**config.mk**
```make
export PLATFORM = ihp-sg13g2
export DESIGN_NAME = ultrasonic_cu_mc_flat
export DESIGN_NICKNAME = d
export VERILOG_FILES = /design/src/rtl/ultrasonic_cu_mc_pkg.sv /design/src/rtl/ultrasonic_cu_mc_if.sv /design/src/rtl/ultrasonic_cu_mc_capture_ram.sv /design/src/rtl/ultrasonic_cu_mc.sv /design/src/flat_wrapper.sv
export SDC_FILE = /design/constraint.sdc
export NUM_CORES = 2
export LEC_CHECK = 0
export BUFFER_PORTS_ARGS = -buffer_cell sg13g2_buf_2
export CAP_MARGIN = 20
export CORE_MARGIN = 35
export CORE_UTILIZATION = 39
export CTS_CLUSTER_DIAMETER = 100
export DETAILED_ROUTE_END_ITERATION = 10
export GPL_TIMING_DRIVEN = 1
export HOLD_SLACK_MARGIN = 0.02
export PLACE_DENSITY = 0.55
export SYNTH_ARGS = -nofsm -noshare
export SYNTH_HDL_FRONTEND = slang
export SYNTH_SLANG_ARGS = --single-unit
```
**constraint.sdc**
```tcl
create_clock -name clk -period 2.35 [get_ports clk]
set_input_delay 0.3525 -clock clk [delete_from_list [all_inputs] [get_ports clk]]
set_output_delay 0.3525 -clock clk [all_outputs]
set_load 0.03 [all_outputs]
```
**src/rtl/ultrasonic_cu_mc_pkg.sv**
```systemverilog
// Shared types for the multi-channel ultrasonic control unit: opcodes, channel states, level ceiling.
// No logic of its own, so no latency.
// No flow control; it holds type and constant definitions only.
package cu_mc_pkg;

    typedef enum logic [2:0] {
        OP_NOP   = 3'd0,
        OP_ON    = 3'd1,
        OP_OFF   = 3'd2,
        OP_INC   = 3'd3,
        OP_DEC   = 3'd4,
        OP_SEND  = 3'd5,
        OP_RECV  = 3'd6,
        OP_CLEAR = 3'd7
    } cu_op_t;

    typedef enum logic [1:0] {
        ST_OFF  = 2'd0,
        ST_IDLE = 2'd1,
        ST_SEND = 2'd2,
        ST_RECV = 2'd3
    } ch_state_t;

    // Largest level a DAC of the given width can take; INC saturates here.
    function automatic int unsigned dac_max(input int unsigned w);
        return (32'd1 << w) - 32'd1;
    endfunction

endpackage

```
**src/rtl/ultrasonic_cu_mc_if.sv**
```systemverilog
// Bundles the command, buffer, AXI, DAC and capture-read signals of the control unit.
// No logic of its own, so no latency.
// No backpressure: every strobe is accepted in the cycle it is presented.
interface ultrasonic_cu_mc_if #(
    parameter int N_CH   = 4,
    parameter int DATA_W = 25,
    parameter int DAC_W  = 12,
    parameter int AMT_W  = 8,
    parameter int DEPTH  = 128
);
    localparam int CH_W = (N_CH > 1) ? $clog2(N_CH) : 1;
    localparam int AW   = $clog2(DEPTH);

    logic                   cmd_valid;
    logic [CH_W-1:0]        cmd_ch;
    logic [2:0]             cmd_op;
    logic [AMT_W-1:0]       cmd_amount;
    logic                   cmd_err;
    logic                   buf_valid;
    logic [DATA_W-1:0]      buf_data;
    logic [DATA_W-1:0]      axi_out;
    logic                   axi_valid;
    logic                   sending;
    logic                   no_order;
    logic [N_CH*DAC_W-1:0]  dac_out;
    logic [CH_W-1:0]        act_ch;
    logic                   rd_en;
    logic [AW-1:0]          rd_addr;
    logic [DATA_W-1:0]      rd_data;
    logic [AW:0]            cap_count;
    logic                   cap_full;
    logic                   cap_ovf;

    modport master (
        output cmd_valid, cmd_ch, cmd_op, cmd_amount, buf_valid, buf_data, rd_en, rd_addr,
        input  cmd_err, axi_out, axi_valid, sending, no_order, dac_out, act_ch,
               rd_data, cap_count, cap_full, cap_ovf
    );

    modport slave (
        input  cmd_valid, cmd_ch, cmd_op, cmd_amount, buf_valid, buf_data, rd_en, rd_addr,
        output cmd_err, axi_out, axi_valid, sending, no_order, dac_out, act_ch,
               rd_data, cap_count, cap_full, cap_ovf
    );

endinterface

```
**src/rtl/ultrasonic_cu_mc_capture_ram.sv**
```systemverilog
// Capture RAM: DEPTH x DATA_W, one write port, one registered read port, read-before-write.
// Read data appears one cycle after rd_en; writes land at the clock edge.
// No backpressure; rd_data holds while rd_en is low.
module cu_capture_ram #(
    parameter int DEPTH  = 128,
    parameter int DATA_W = 25,
    parameter int AW     = $clog2(DEPTH)
) (
    input  logic              clk,
    input  logic              rst,
    input  logic              wr_en,
    input  logic [AW-1:0]     wr_addr,
    input  logic [DATA_W-1:0] wr_data,
    input  logic              rd_en,
    input  logic [AW-1:0]     rd_addr,
    output logic [DATA_W-1:0] rd_data
);
    logic [DATA_W-1:0] mem [DEPTH];

    // Storage array is never cleared; a write during reset is suppressed so reset aborts capture.
    always_ff @(posedge clk) begin
        if (wr_en && !rst) begin
            mem[wr_addr] <= wr_data;
        end
    end

    // Registered read; sampling mem before the write commits gives old data on a collision.
    always_ff @(posedge clk) begin
        if (rst) begin
            rd_data <= '0;
        end else if (rd_en) begin
            rd_data <= mem[rd_addr];
        end
    end

endmodule

```
**src/rtl/ultrasonic_cu_mc.sv**
```systemverilog
// Multi-channel ultrasonic control unit: per-channel FSM and DAC level, send/receive data routing.
// Commands and buffer samples take effect one cycle later; capture reads have one-cycle latency.
// No backpressure: commands and samples are always accepted; bad commands pulse cmd_err.
module ultrasonic_cu_mc
    import cu_mc_pkg::*;
#(
    parameter int N_CH      = 4,
    parameter int DATA_W    = 25,
    parameter int DAC_W     = 12,
    parameter int AMT_W     = 8,
    parameter int AMT_SHIFT = 4,
    parameter int DEPTH     = 128,
    parameter int WRAP      = 0
) (
    input logic               clk,
    input logic               rst,
    ultrasonic_cu_mc_if.slave bus
);
    localparam int CH_W = (N_CH > 1) ? $clog2(N_CH) : 1;
    localparam int AW   = $clog2(DEPTH);
    localparam logic [DAC_W:0] LVL_MAX = (DAC_W+1)'(dac_max(DAC_W));

    ch_state_t        st  [N_CH];
    logic [DAC_W-1:0] lvl [N_CH];
    logic [CH_W-1:0]  act_ch_q;
    logic [AW-1:0]    wr_ptr;
    logic [AW:0]      cap_count_q;

    cu_op_t           op;
    logic             ch_ok;
    ch_state_t        act_state;
    logic [DAC_W:0]   step, cur, sum, diff;
    logic [DAC_W-1:0] inc_lvl, dec_lvl;
    logic             all_off, clear_cmd, cap_sample, full, wr_en;

    assign op        = cu_op_t'(bus.cmd_op);
    assign ch_ok     = (32'(bus.cmd_ch) < N_CH);
    assign act_state = st[act_ch_q];
    assign full      = (cap_count_q == (AW+1)'(DEPTH));
    assign clear_cmd = bus.cmd_valid && ch_ok && (op == OP_CLEAR);
    assign cap_sample = bus.buf_valid && (act_state == ST_RECV);
    assign wr_en     = cap_sample && !clear_cmd && (!full || (WRAP != 0));

    // Saturating level arithmetic on the addressed channel, one bit wider than the DAC.
    always_comb begin
        step    = (DAC_W+1)'(bus.cmd_amount) << AMT_SHIFT;
        cur     = {1'b0, lvl[bus.cmd_ch]};
        sum     = cur + step;
        diff    = cur - step;
        inc_lvl = (sum > LVL_MAX) ? LVL_MAX[DAC_W-1:0] : sum[DAC_W-1:0];
        dec_lvl = (cur >= step) ? diff[DAC_W-1:0] : '0;
    end

    // no_order is true only while every channel sits in OFF.
    always_comb begin
        all_off = 1'b1;
        for (int k = 0; k < N_CH; k++) begin
            if (st[k] != ST_OFF) all_off = 1'b0;
        end
    end

    // Pack per-channel levels, channel k in bits [k*DAC_W +: DAC_W].
    always_comb begin
        bus.dac_out = '0;
        for (int k = 0; k < N_CH; k++) begin
            bus.dac_out[k*DAC_W +: DAC_W] = lvl[k];
        end
    end

    assign bus.sending   = (act_state == ST_SEND);
    assign bus.no_order  = all_off;
    assign bus.act_ch    = act_ch_q;
    assign bus.cap_count = cap_count_q;
    assign bus.cap_full  = full;

    // Channel FSMs, levels and data-path ownership; only one channel may be in SEND/RECV.
    always_ff @(posedge clk) begin
        if (rst) begin
            for (int k = 0; k < N_CH; k++) begin
                st[k]  <= ST_OFF;
                lvl[k] <= '0;
            end
            act_ch_q    <= '0;
            bus.cmd_err <= 1'b0;
        end else begin
            bus.cmd_err <= 1'b0;
            if (bus.cmd_valid) begin
                if (!ch_ok) begin
                    bus.cmd_err <= 1'b1;
                end else begin
                    case (op)
                        OP_ON: begin
                            if (st[bus.cmd_ch] == ST_OFF) st[bus.cmd_ch] <= ST_IDLE;
                        end
                        OP_OFF: begin
                            st[bus.cmd_ch]  <= ST_OFF;
                            lvl[bus.cmd_ch] <= '0;
                        end
                        OP_INC, OP_DEC: begin
                            if (st[bus.cmd_ch] == ST_OFF) bus.cmd_err <= 1'b1;
                            else lvl[bus.cmd_ch] <= (op == OP_INC) ? inc_lvl : dec_lvl;
                        end
                        OP_SEND, OP_RECV: begin
                            if (st[bus.cmd_ch] == ST_OFF) begin
                                bus.cmd_err <= 1'b1;
                            end else begin
                                if (act_ch_q != bus.cmd_ch &&
                                    (act_state == ST_SEND || act_state == ST_RECV)) begin
                                    st[act_ch_q] <= ST_IDLE;
                                end
                                st[bus.cmd_ch] <= (op == OP_SEND) ? ST_SEND : ST_RECV;
                                act_ch_q       <= bus.cmd_ch;
                            end
                        end
                        default: ;
                    endcase
                end
            end
        end
    end

    // AXI forwarding and capture bookkeeping, both driven by the pre-command channel state.
    always_ff @(posedge clk) begin
        if (rst) begin
            bus.axi_out   <= '0;
            bus.axi_valid <= 1'b0;
            wr_ptr        <= '0;
            cap_count_q   <= '0;
            bus.cap_ovf   <= 1'b0;
        end else begin
            bus.axi_valid <= 1'b0;
            if (bus.buf_valid && act_state == ST_SEND) begin
                bus.axi_out   <= bus.buf_data;
                bus.axi_valid <= 1'b1;
            end
            if (clear_cmd) begin
                wr_ptr      <= '0;
                cap_count_q <= '0;
                bus.cap_ovf <= 1'b0;
            end else if (cap_sample) begin
                if (full) bus.cap_ovf <= 1'b1;
                if (wr_en) wr_ptr <= wr_ptr + 1'b1;
                if (!full) cap_count_q <= cap_count_q + 1'b1;
            end
        end
    end

    cu_capture_ram #(.DEPTH(DEPTH), .DATA_W(DATA_W), .AW(AW)) u_ram (
        .clk     (clk),
        .rst     (rst),
        .wr_en   (wr_en),
        .wr_addr (wr_ptr),
        .wr_data (bus.buf_data),
        .rd_en   (bus.rd_en),
        .rd_addr (bus.rd_addr),
        .rd_data (bus.rd_data)
    );

endmodule

```
**src/flat_wrapper.sv**
```systemverilog
// flat-port wrapper written by rule: the top's interface ports become plain ports
module ultrasonic_cu_mc_flat import cu_mc_pkg::*;
#(
    parameter int N_CH      = 4,
    parameter int DATA_W    = 25,
    parameter int DAC_W     = 12,
    parameter int AMT_W     = 8,
    parameter int AMT_SHIFT = 4,
    parameter int DEPTH     = 128,
    parameter int WRAP      = 0
)
  (clk, rst, bus_cmd_valid, bus_cmd_ch, bus_cmd_op, bus_cmd_amount, bus_buf_valid, bus_buf_data, bus_rd_en, bus_rd_addr, bus_cmd_err, bus_axi_out, bus_axi_valid, bus_sending, bus_no_order, bus_dac_out, bus_act_ch, bus_rd_data, bus_cap_count, bus_cap_full, bus_cap_ovf);
  ultrasonic_cu_mc_if #(.N_CH(N_CH), .DATA_W(DATA_W), .DAC_W(DAC_W), .AMT_W(AMT_W), .DEPTH(DEPTH)) bus_i ();
  input logic clk;
  input logic rst;
  input wire logic [$bits(bus_i.cmd_valid)-1:0] bus_cmd_valid;
  input wire logic [$bits(bus_i.cmd_ch)-1:0] bus_cmd_ch;
  input wire logic [$bits(bus_i.cmd_op)-1:0] bus_cmd_op;
  input wire logic [$bits(bus_i.cmd_amount)-1:0] bus_cmd_amount;
  input wire logic [$bits(bus_i.buf_valid)-1:0] bus_buf_valid;
  input wire logic [$bits(bus_i.buf_data)-1:0] bus_buf_data;
  input wire logic [$bits(bus_i.rd_en)-1:0] bus_rd_en;
  input wire logic [$bits(bus_i.rd_addr)-1:0] bus_rd_addr;
  output wire logic [$bits(bus_i.cmd_err)-1:0] bus_cmd_err;
  output wire logic [$bits(bus_i.axi_out)-1:0] bus_axi_out;
  output wire logic [$bits(bus_i.axi_valid)-1:0] bus_axi_valid;
  output wire logic [$bits(bus_i.sending)-1:0] bus_sending;
  output wire logic [$bits(bus_i.no_order)-1:0] bus_no_order;
  output wire logic [$bits(bus_i.dac_out)-1:0] bus_dac_out;
  output wire logic [$bits(bus_i.act_ch)-1:0] bus_act_ch;
  output wire logic [$bits(bus_i.rd_data)-1:0] bus_rd_data;
  output wire logic [$bits(bus_i.cap_count)-1:0] bus_cap_count;
  output wire logic [$bits(bus_i.cap_full)-1:0] bus_cap_full;
  output wire logic [$bits(bus_i.cap_ovf)-1:0] bus_cap_ovf;
  assign bus_i.cmd_valid = bus_cmd_valid;
  assign bus_i.cmd_ch = bus_cmd_ch;
  assign bus_i.cmd_op = bus_cmd_op;
  assign bus_i.cmd_amount = bus_cmd_amount;
  assign bus_i.buf_valid = bus_buf_valid;
  assign bus_i.buf_data = bus_buf_data;
  assign bus_i.rd_en = bus_rd_en;
  assign bus_i.rd_addr = bus_rd_addr;
  assign bus_cmd_err = bus_i.cmd_err;
  assign bus_axi_out = bus_i.axi_out;
  assign bus_axi_valid = bus_i.axi_valid;
  assign bus_sending = bus_i.sending;
  assign bus_no_order = bus_i.no_order;
  assign bus_dac_out = bus_i.dac_out;
  assign bus_act_ch = bus_i.act_ch;
  assign bus_rd_data = bus_i.rd_data;
  assign bus_cap_count = bus_i.cap_count;
  assign bus_cap_full = bus_i.cap_full;
  assign bus_cap_ovf = bus_i.cap_ovf;
  ultrasonic_cu_mc #(.N_CH(N_CH), .DATA_W(DATA_W), .DAC_W(DAC_W), .AMT_W(AMT_W), .AMT_SHIFT(AMT_SHIFT), .DEPTH(DEPTH), .WRAP(WRAP)) u_core (.clk(clk), .rst(rst), .bus(bus_i));
endmodule
```
### Word-level counts from Yosys, hierarchy flattened

Memories as Yosys holds them, arrays and structs flattened. A register that Yosys moved wholly into a read port is not among the register bits.
Index checks and enable logic that the tools add are counted.

* output and inout bits: 114
* memories: 3
* register bits after elaboration: 45
* logic and storage cells: 113
* input port bits: 50
* memory bits (writable): 3256

* bitwise gates (word level): 7
* order comparisons: 2
* add/sub/neg operators: 4
* eq/ne operators: 11
* reduce and logical (&&, ||, !) cells: 28
* multiplexer cells: 51

Memory list
* u_core.u_ram.mem: depth 128, width 25, rd ports 1, clocked after memory_dff 1, write ports 1, RTL line ultrasonic_cu_mc_capture_ram.sv:18 `logic [DATA_W-1:0] mem [DEPTH];`
* u_core.lvl: depth 4, width 12, rd ports 5, clocked after memory_dff 0, write ports 4, RTL line ultrasonic_cu_mc.sv:24 `logic [DAC_W-1:0] lvl [N_CH];`
* u_core.st: depth 4, width 2, rd ports 6, clocked after memory_dff 1, write ports 4, RTL line ultrasonic_cu_mc.sv:23 `ch_state_t st [N_CH];`

Operators with widths (number)
* two-way mux 12 bit: 5
* two-way mux 1 bit: 37
* two-way mux 2 bit: 9
* adder 12 x 12 -> 13 bit: 1
* greater-than comparator 13 x 12 -> 1 bit, second input constant: 1
* == test 3 bit, second input constant: 4
* greater-or-equal comparator 12 bit: 1
* OR reduction 12 bit: 1
* subtractor 12 bit: 1
* OR reduction 2 bit: 5
* adder 8 x 1 -> 8 bit, second input constant: 1
* == test 8 bit, second input constant: 1
* nonzero test 2 bit: 4
* adder 7 x 1 -> 7 bit, second input constant: 1
* logical AND 1 bit: 7
* == test 3 x 2 -> 1 bit, second input constant: 2
* AND reduction 2 bit: 3
* == test 2 bit, second input constant: 2
* inverter 1 bit: 4
* OR reduction 4 bit: 1
* == test 3 x 1 -> 1 bit, second input constant: 1
* logical NOT 1 bit: 3
* bitwise OR 1 bit: 3
* AND reduction 3 bit: 1
* 4 further kinds: 4

### Depth between registers and ports, before layout

* depth in word-level cells: 11
* depth in mapped cells: 16
* depth with buffers taken out: 9

### Hierarchy

A second synthesis with hierarchy kept.

* cell total of the unflattened synthesis: 10117
* area, all modules: 288002.9 um^2

By module, submodules not included
* cu_capture_ram: times used 1, area an instance 277651.9 um^2, cells each 9462, seq. area each 157988.9 um^2
* ultrasonic_cu_mc: times used 1, area an instance 10351.0 um^2, cells each 655, seq. area each 5045.8 um^2

### Worst setup path after synthesis

OpenSTA, ideal clock, no wires.

* kind: register to register
* from: reg u_core.cap_count_q[3], in the netlist u_core.bus.cap_count[3]
* to: mem u_core.u_ram.mem[32][10]
* slack: 0.289 ns
* clock period less this slack: 2.061 ns
* setup time: 0.122 ns
* path buffers: 7
* data required time: 2.228 ns
* data arrival time: 1.938 ns
* cell stages (with the launch flop): 16
* cell sequence: dfrbpq_1 buf_2 or4_1 nor4_2 nand3b_1 buf_4 nor2_2 buf_4 and3_1 buf_4 and2_1 buf_2 nand2_1 buf_4 buf_8 mux2_1

* cells in the longest elaborated chain, start to end: 6

Ends and longest elaborated chain
* start: declaration: RTL line ultrasonic_cu_mc.sv:27 `logic [AW:0] cap_count_q;`
* start signal: assignment: RTL line ultrasonic_cu_mc.sv:143 `if (!full) cap_count_q <= cap_count_q + 1'b1;`
* == test 8 bit: RTL line ultrasonic_cu_mc.sv:39 `assign full = (cap_count_q == (AW+1)'(DEPTH));`
* net bus_cap_full: RTL line flat_wrapper.sv:33 `output wire logic [$bits(bus_i.cap_full)-1:0] bus_cap_full;`
* logical NOT 1 bit: RTL line ultrasonic_cu_mc.sv:42 `assign wr_en = cap_sample && !clear_cmd && (!full || (WRAP != 0));`
* logical AND 1 bit: RTL line ultrasonic_cu_mc.sv:42
* logical AND 1 bit: RTL line ultrasonic_cu_mc_capture_ram.sv:22 `if (wr_en && !rst) begin`
* two-way mux 1 bit: RTL line ultrasonic_cu_mc_capture_ram.sv:22
* two-way mux 1 bit (not written as such): RTL line ultrasonic_cu_mc_capture_ram.sv:23 `mem[wr_addr] <= wr_data;`
* end: declaration: RTL line ultrasonic_cu_mc_capture_ram.sv:18

The timed path passes the listed nets, and every way through them passes these cells.

==> summary.txt <==
Status
  • Outcome: finished with violations
  • Failing checks: max-fanout violations

Clock tree
  • Max clock buf depth: 4
  • Htree depth: 6
  • Sink Count: 3328
  • Cts bufs inserted: 486
  • CTS tree: done
  • Root Buffer: buf_16
  • Skew-Pair Late Insertion Delay: roughly 0.53 ns
  • Clock-pin slew on the worst setup and hold paths: roughly 0.030 ns

Global routing
  • Largest net degree at the start of global routing: 17
  • Vias in the first global route: 99191
  • Global route overflow: 0
  • Total track usage: 9.43%
  • Antenna violations before repair: 33
  • First-pass GRT wire length: between 900 and 1000 mm

Layout
  • Area Growth Syn to Fin: 23.5%
  • Share of post-route cells with drive strength above 1: between 10% and 20%
  • FILL cells: between 30000 and 40000
  • Finished Core Util: between 40% and 50%
  • Fin cells: 14600
  • Multi-input logic area: ~110000 um^2
  • Fin nets: around 15000
  • Register Area: approximately 160000 um^2

Logic synthesis
  • Post-synth top area cell: dfrbpq_1
  • Ys flop type: dfrbpq_1
  • Mean Syn Cell Area: roughly 29 um^2
  • Yosys warnings: 1
  • Commonest cells in the netlist: 3328 x dfrbpq_1, 3234 x mux2_1, 1042 x mux4_1
  • Yosys top cell area share: slightly below 60%
  • #FFs+latches synth: approximately 3300
  • Post-Syn Area: approximately 280000 um^2
  • Synth top area cells: dfrbpq_1 58%, mux2_1 21%, mux4_1 14%
  • Seq/Total Area, Yosys: roughly 58%
  • Most frequent cell after synthesis: dfrbpq_1
  • Post-synthesis cell type count: 41
  • Mapped Cells: between 9000 and 10000

Routing
  • Drt via density: 6.10
  • Post-DR wirelength/cell: approximately 44 um
  • DR WL Metal4: 8.95 mm
  • DR pass1 iterations: 5
  • Drt total wl: roughly 640 mm
  • Routed length on Metal3: between 200 and 300 mm
  • Total number of vias: around 89000
  • Residual DRC: 0
  • Starting DRT DRC Count: a little under 4000
  • WL Metal2: around 340 mm
  • Detail Route Antenna Nets: 0

Worst hold path
  • Hold EP: u_core.u_ram.rd_data[19]
  • Hold WC Path Type: in2reg
  • Hold path start: bus_rd_en
  • Hold depth: 3

Timing
  • RSZ-0062 raised after global routing: yes
  • Worst-margin pin slew: 0.672 ns
  • Crit path time final: approximately 2.3 ns
  • Max-fanout violation count: 8
  • Normalized max-slew margin: approximately three quarters
  • Peak Freq: approximately 0.44 GHz
  • Final period util: a little over nine tenths
  • # setup viols final: 0
  • Fin. Hold Viols: 0
  • Setup TNS: 0 ns
  • Worst hold slack: ~0.25 ns
  • Clk_skew: ~0.021 ns
  • Max Transition Viols Final: 0

Floorplan
  • Die Y: 921 um
  • # Taps: 0
  • Starting Density: about two fifths
  • # rows: about 220
  • # IOs: ~160
  • Core area: 721000 um^2
  • Die ar.: 849000 um^2
  • Die X: about 920 um

Worst setup path
  • Crit path cell chain: buf_2 > buf_8 > buf_16 > buf_4 > mux4_1 > mux4_1 > mux2_1 > a21oi_1 > buf_8 > o21ai_1 > a21oi_1 > nor2_1
  • Setup crit start kind: input pin
  • Worst reg2reg startpoint: u_core.st[3][1]
  • Worst Setup End Kind: flip-flop
  • Setup Crit Path Kind: in2reg
  • FF-to-FF path depth: 13
  • Crit path DAT: 2.69 ns
  • Slowest stage cell, crit path: a21oi_1
  • CP required: 2.75 ns
  • R2R setup slack: ~0.16 ns
  • Critical path's largest stage delay: approximately 0.54 ns
  • Critical path buffers and inverters: 5
  • R2r endpoint: u_core.u_ram.mem[65][16]
  • Critical-path maximum fanout: 8
  • Crit path max-delay family: buffers and inverters

Pwr
  • Max IR drop VDD: about 10 mV
  • P per Cell Area: 376 nW/um^2
  • Final total power: ~130 mW
  • Pleak: 25900 nW

Placed design
  • Routability cong.: between 0.4 and 0.5
  • Dpl cells: between 10000 and 15000
  • PortBufs: about 160
  • DPL Wire Length: just under 500 mm

Job
  • Maxcap violations: 0
==> tightest hold or removal path, delay by kind of cell <==
family,cells,cell delay (ns)
AND/OR/NAND/NOR,1,0.03
AO/OA/AOI/OAI,1,0.15
buffers and inverters,1,0.19
==> layout by cell type (no fill, tap or decap), types with 5 or more instances in the layout <==
cell type	count
dlygate4sd3_1	17
nor3_1	21
mux4_1	1042
buf_4	288
a21oi_1	83
tiehi	3328
and2_1	28
nand3_1	29
a21oi_2	5
nor2_2	19
nor4_1	8
nand3b_1	10
o21ai_1	94
xnor2_1	18
nand2_1	229
nor2b_1	40
buf_8	473
or2_1	18
mux2_1	3234
antennanp	17
and3_1	6
nor2_1	128
a21o_1	14
nand2_2	10
dfrbpq_1	3325
a221oi_1	7
buf_1	884
inv_1	28
buf_16	650
buf_2	457
nand4_1	10
nand2b_1	44
xor2_1	12
==> routing by layer <==
layer	global-route usage [%]	share of wire (%)	up-vias
Metal5	0	0.00093	-
Metal4	0.126	1.4	2
Metal3	16.1	46	952
Metal2	22.0	52	42156
Metal1	-	-	45969
==> report_power, final <==
part | switching [mW] | total (mW) | internal, mW
Clock | 17.4 | 49.3 | 31.9
Sequential | 0.0184 | 76.8 | 76.8
Combinational | 2.53 | 5.01 | 2.48
==> how the worst max path moves through the flow <==
stage | startpoint | endpoint | slack (ns) | depth (start not counted)
CTS | flip-flop | u_core.u_ram.mem[106][0] | -0.0009 | 13
global placement | bus_rd_addr[1] | u_core.u_ram.rd_data[20] | -0.72 | 12
finish | bus_rd_addr[1] | u_core.u_ram.rd_data[20] | 0.06 | 12
floorplan | u_core.bus.cap_count[3] | u_core.u_ram.mem[32][10] | 0.29 | 15
global route | flip-flop | u_core.u_ram.mem[10][5] | -0.04 | 13
detailed placement | bus_rd_addr[1] | u_core.u_ram.rd_data[20] | -0.66 | 12
==> cells by family after synthesis <==
kind of cell              Yosys count  synth area share (%)
AOI/OAI and AO/OA                 204                 0.696
xor gates and xnor gates           30                 0.154
buffers and inverters            1188                  4.86
DFF                              3328                  57.7
muxes                            4276                  34.8
other                               1               0.00257
and+or+nand+nor                   617                  1.82
==> flip-flops by register name, summed over array words and instances (netlist names), 2 cells and up, named ones only <==
signal                count
u_core.u_ram.rd_data     25
u_core.bus.cap_count      8
u_core.u_ram.mem       3200
u_core.st                 8
u_core.bus.axi_out       25
u_core.lvl               48
u_core.bus.act_ch         2
u_core.wr_ptr             7
==> what timing repair did <==
item,CTS,global route
setup buffers,0,7
pin swaps,0,2
resized for setup,4,24
endpoints found under the hold margin,28,0
hold buffers,17,0
setup endpoints to repair,8,669
==> cell type report <==
cell class / instances / area share [%]
inverters: 27 / 0.0431
repair buffers: 2251 / 9.22
flip-flops and latches: 3328 / 46.7
clock inverters: 4 / 0.00676
tie cells: 3328 / 6.92
clock buffers: 518 / 6.72
multi-input cells: 5127 / 30.4
diodes: 17 / 0.0265
==> through the flow <==
stage	setup WS (ns)	instance area [um^2]
after floorplan	0.289	307000
after global routing	-0.0368	349000
after CTS	-0.000942	349000
final	0.0604	349000
after detailed placement	-0.660	325000
after global placement	-0.715	325000
Note: power is estimated with default switching activity, not from simulation.
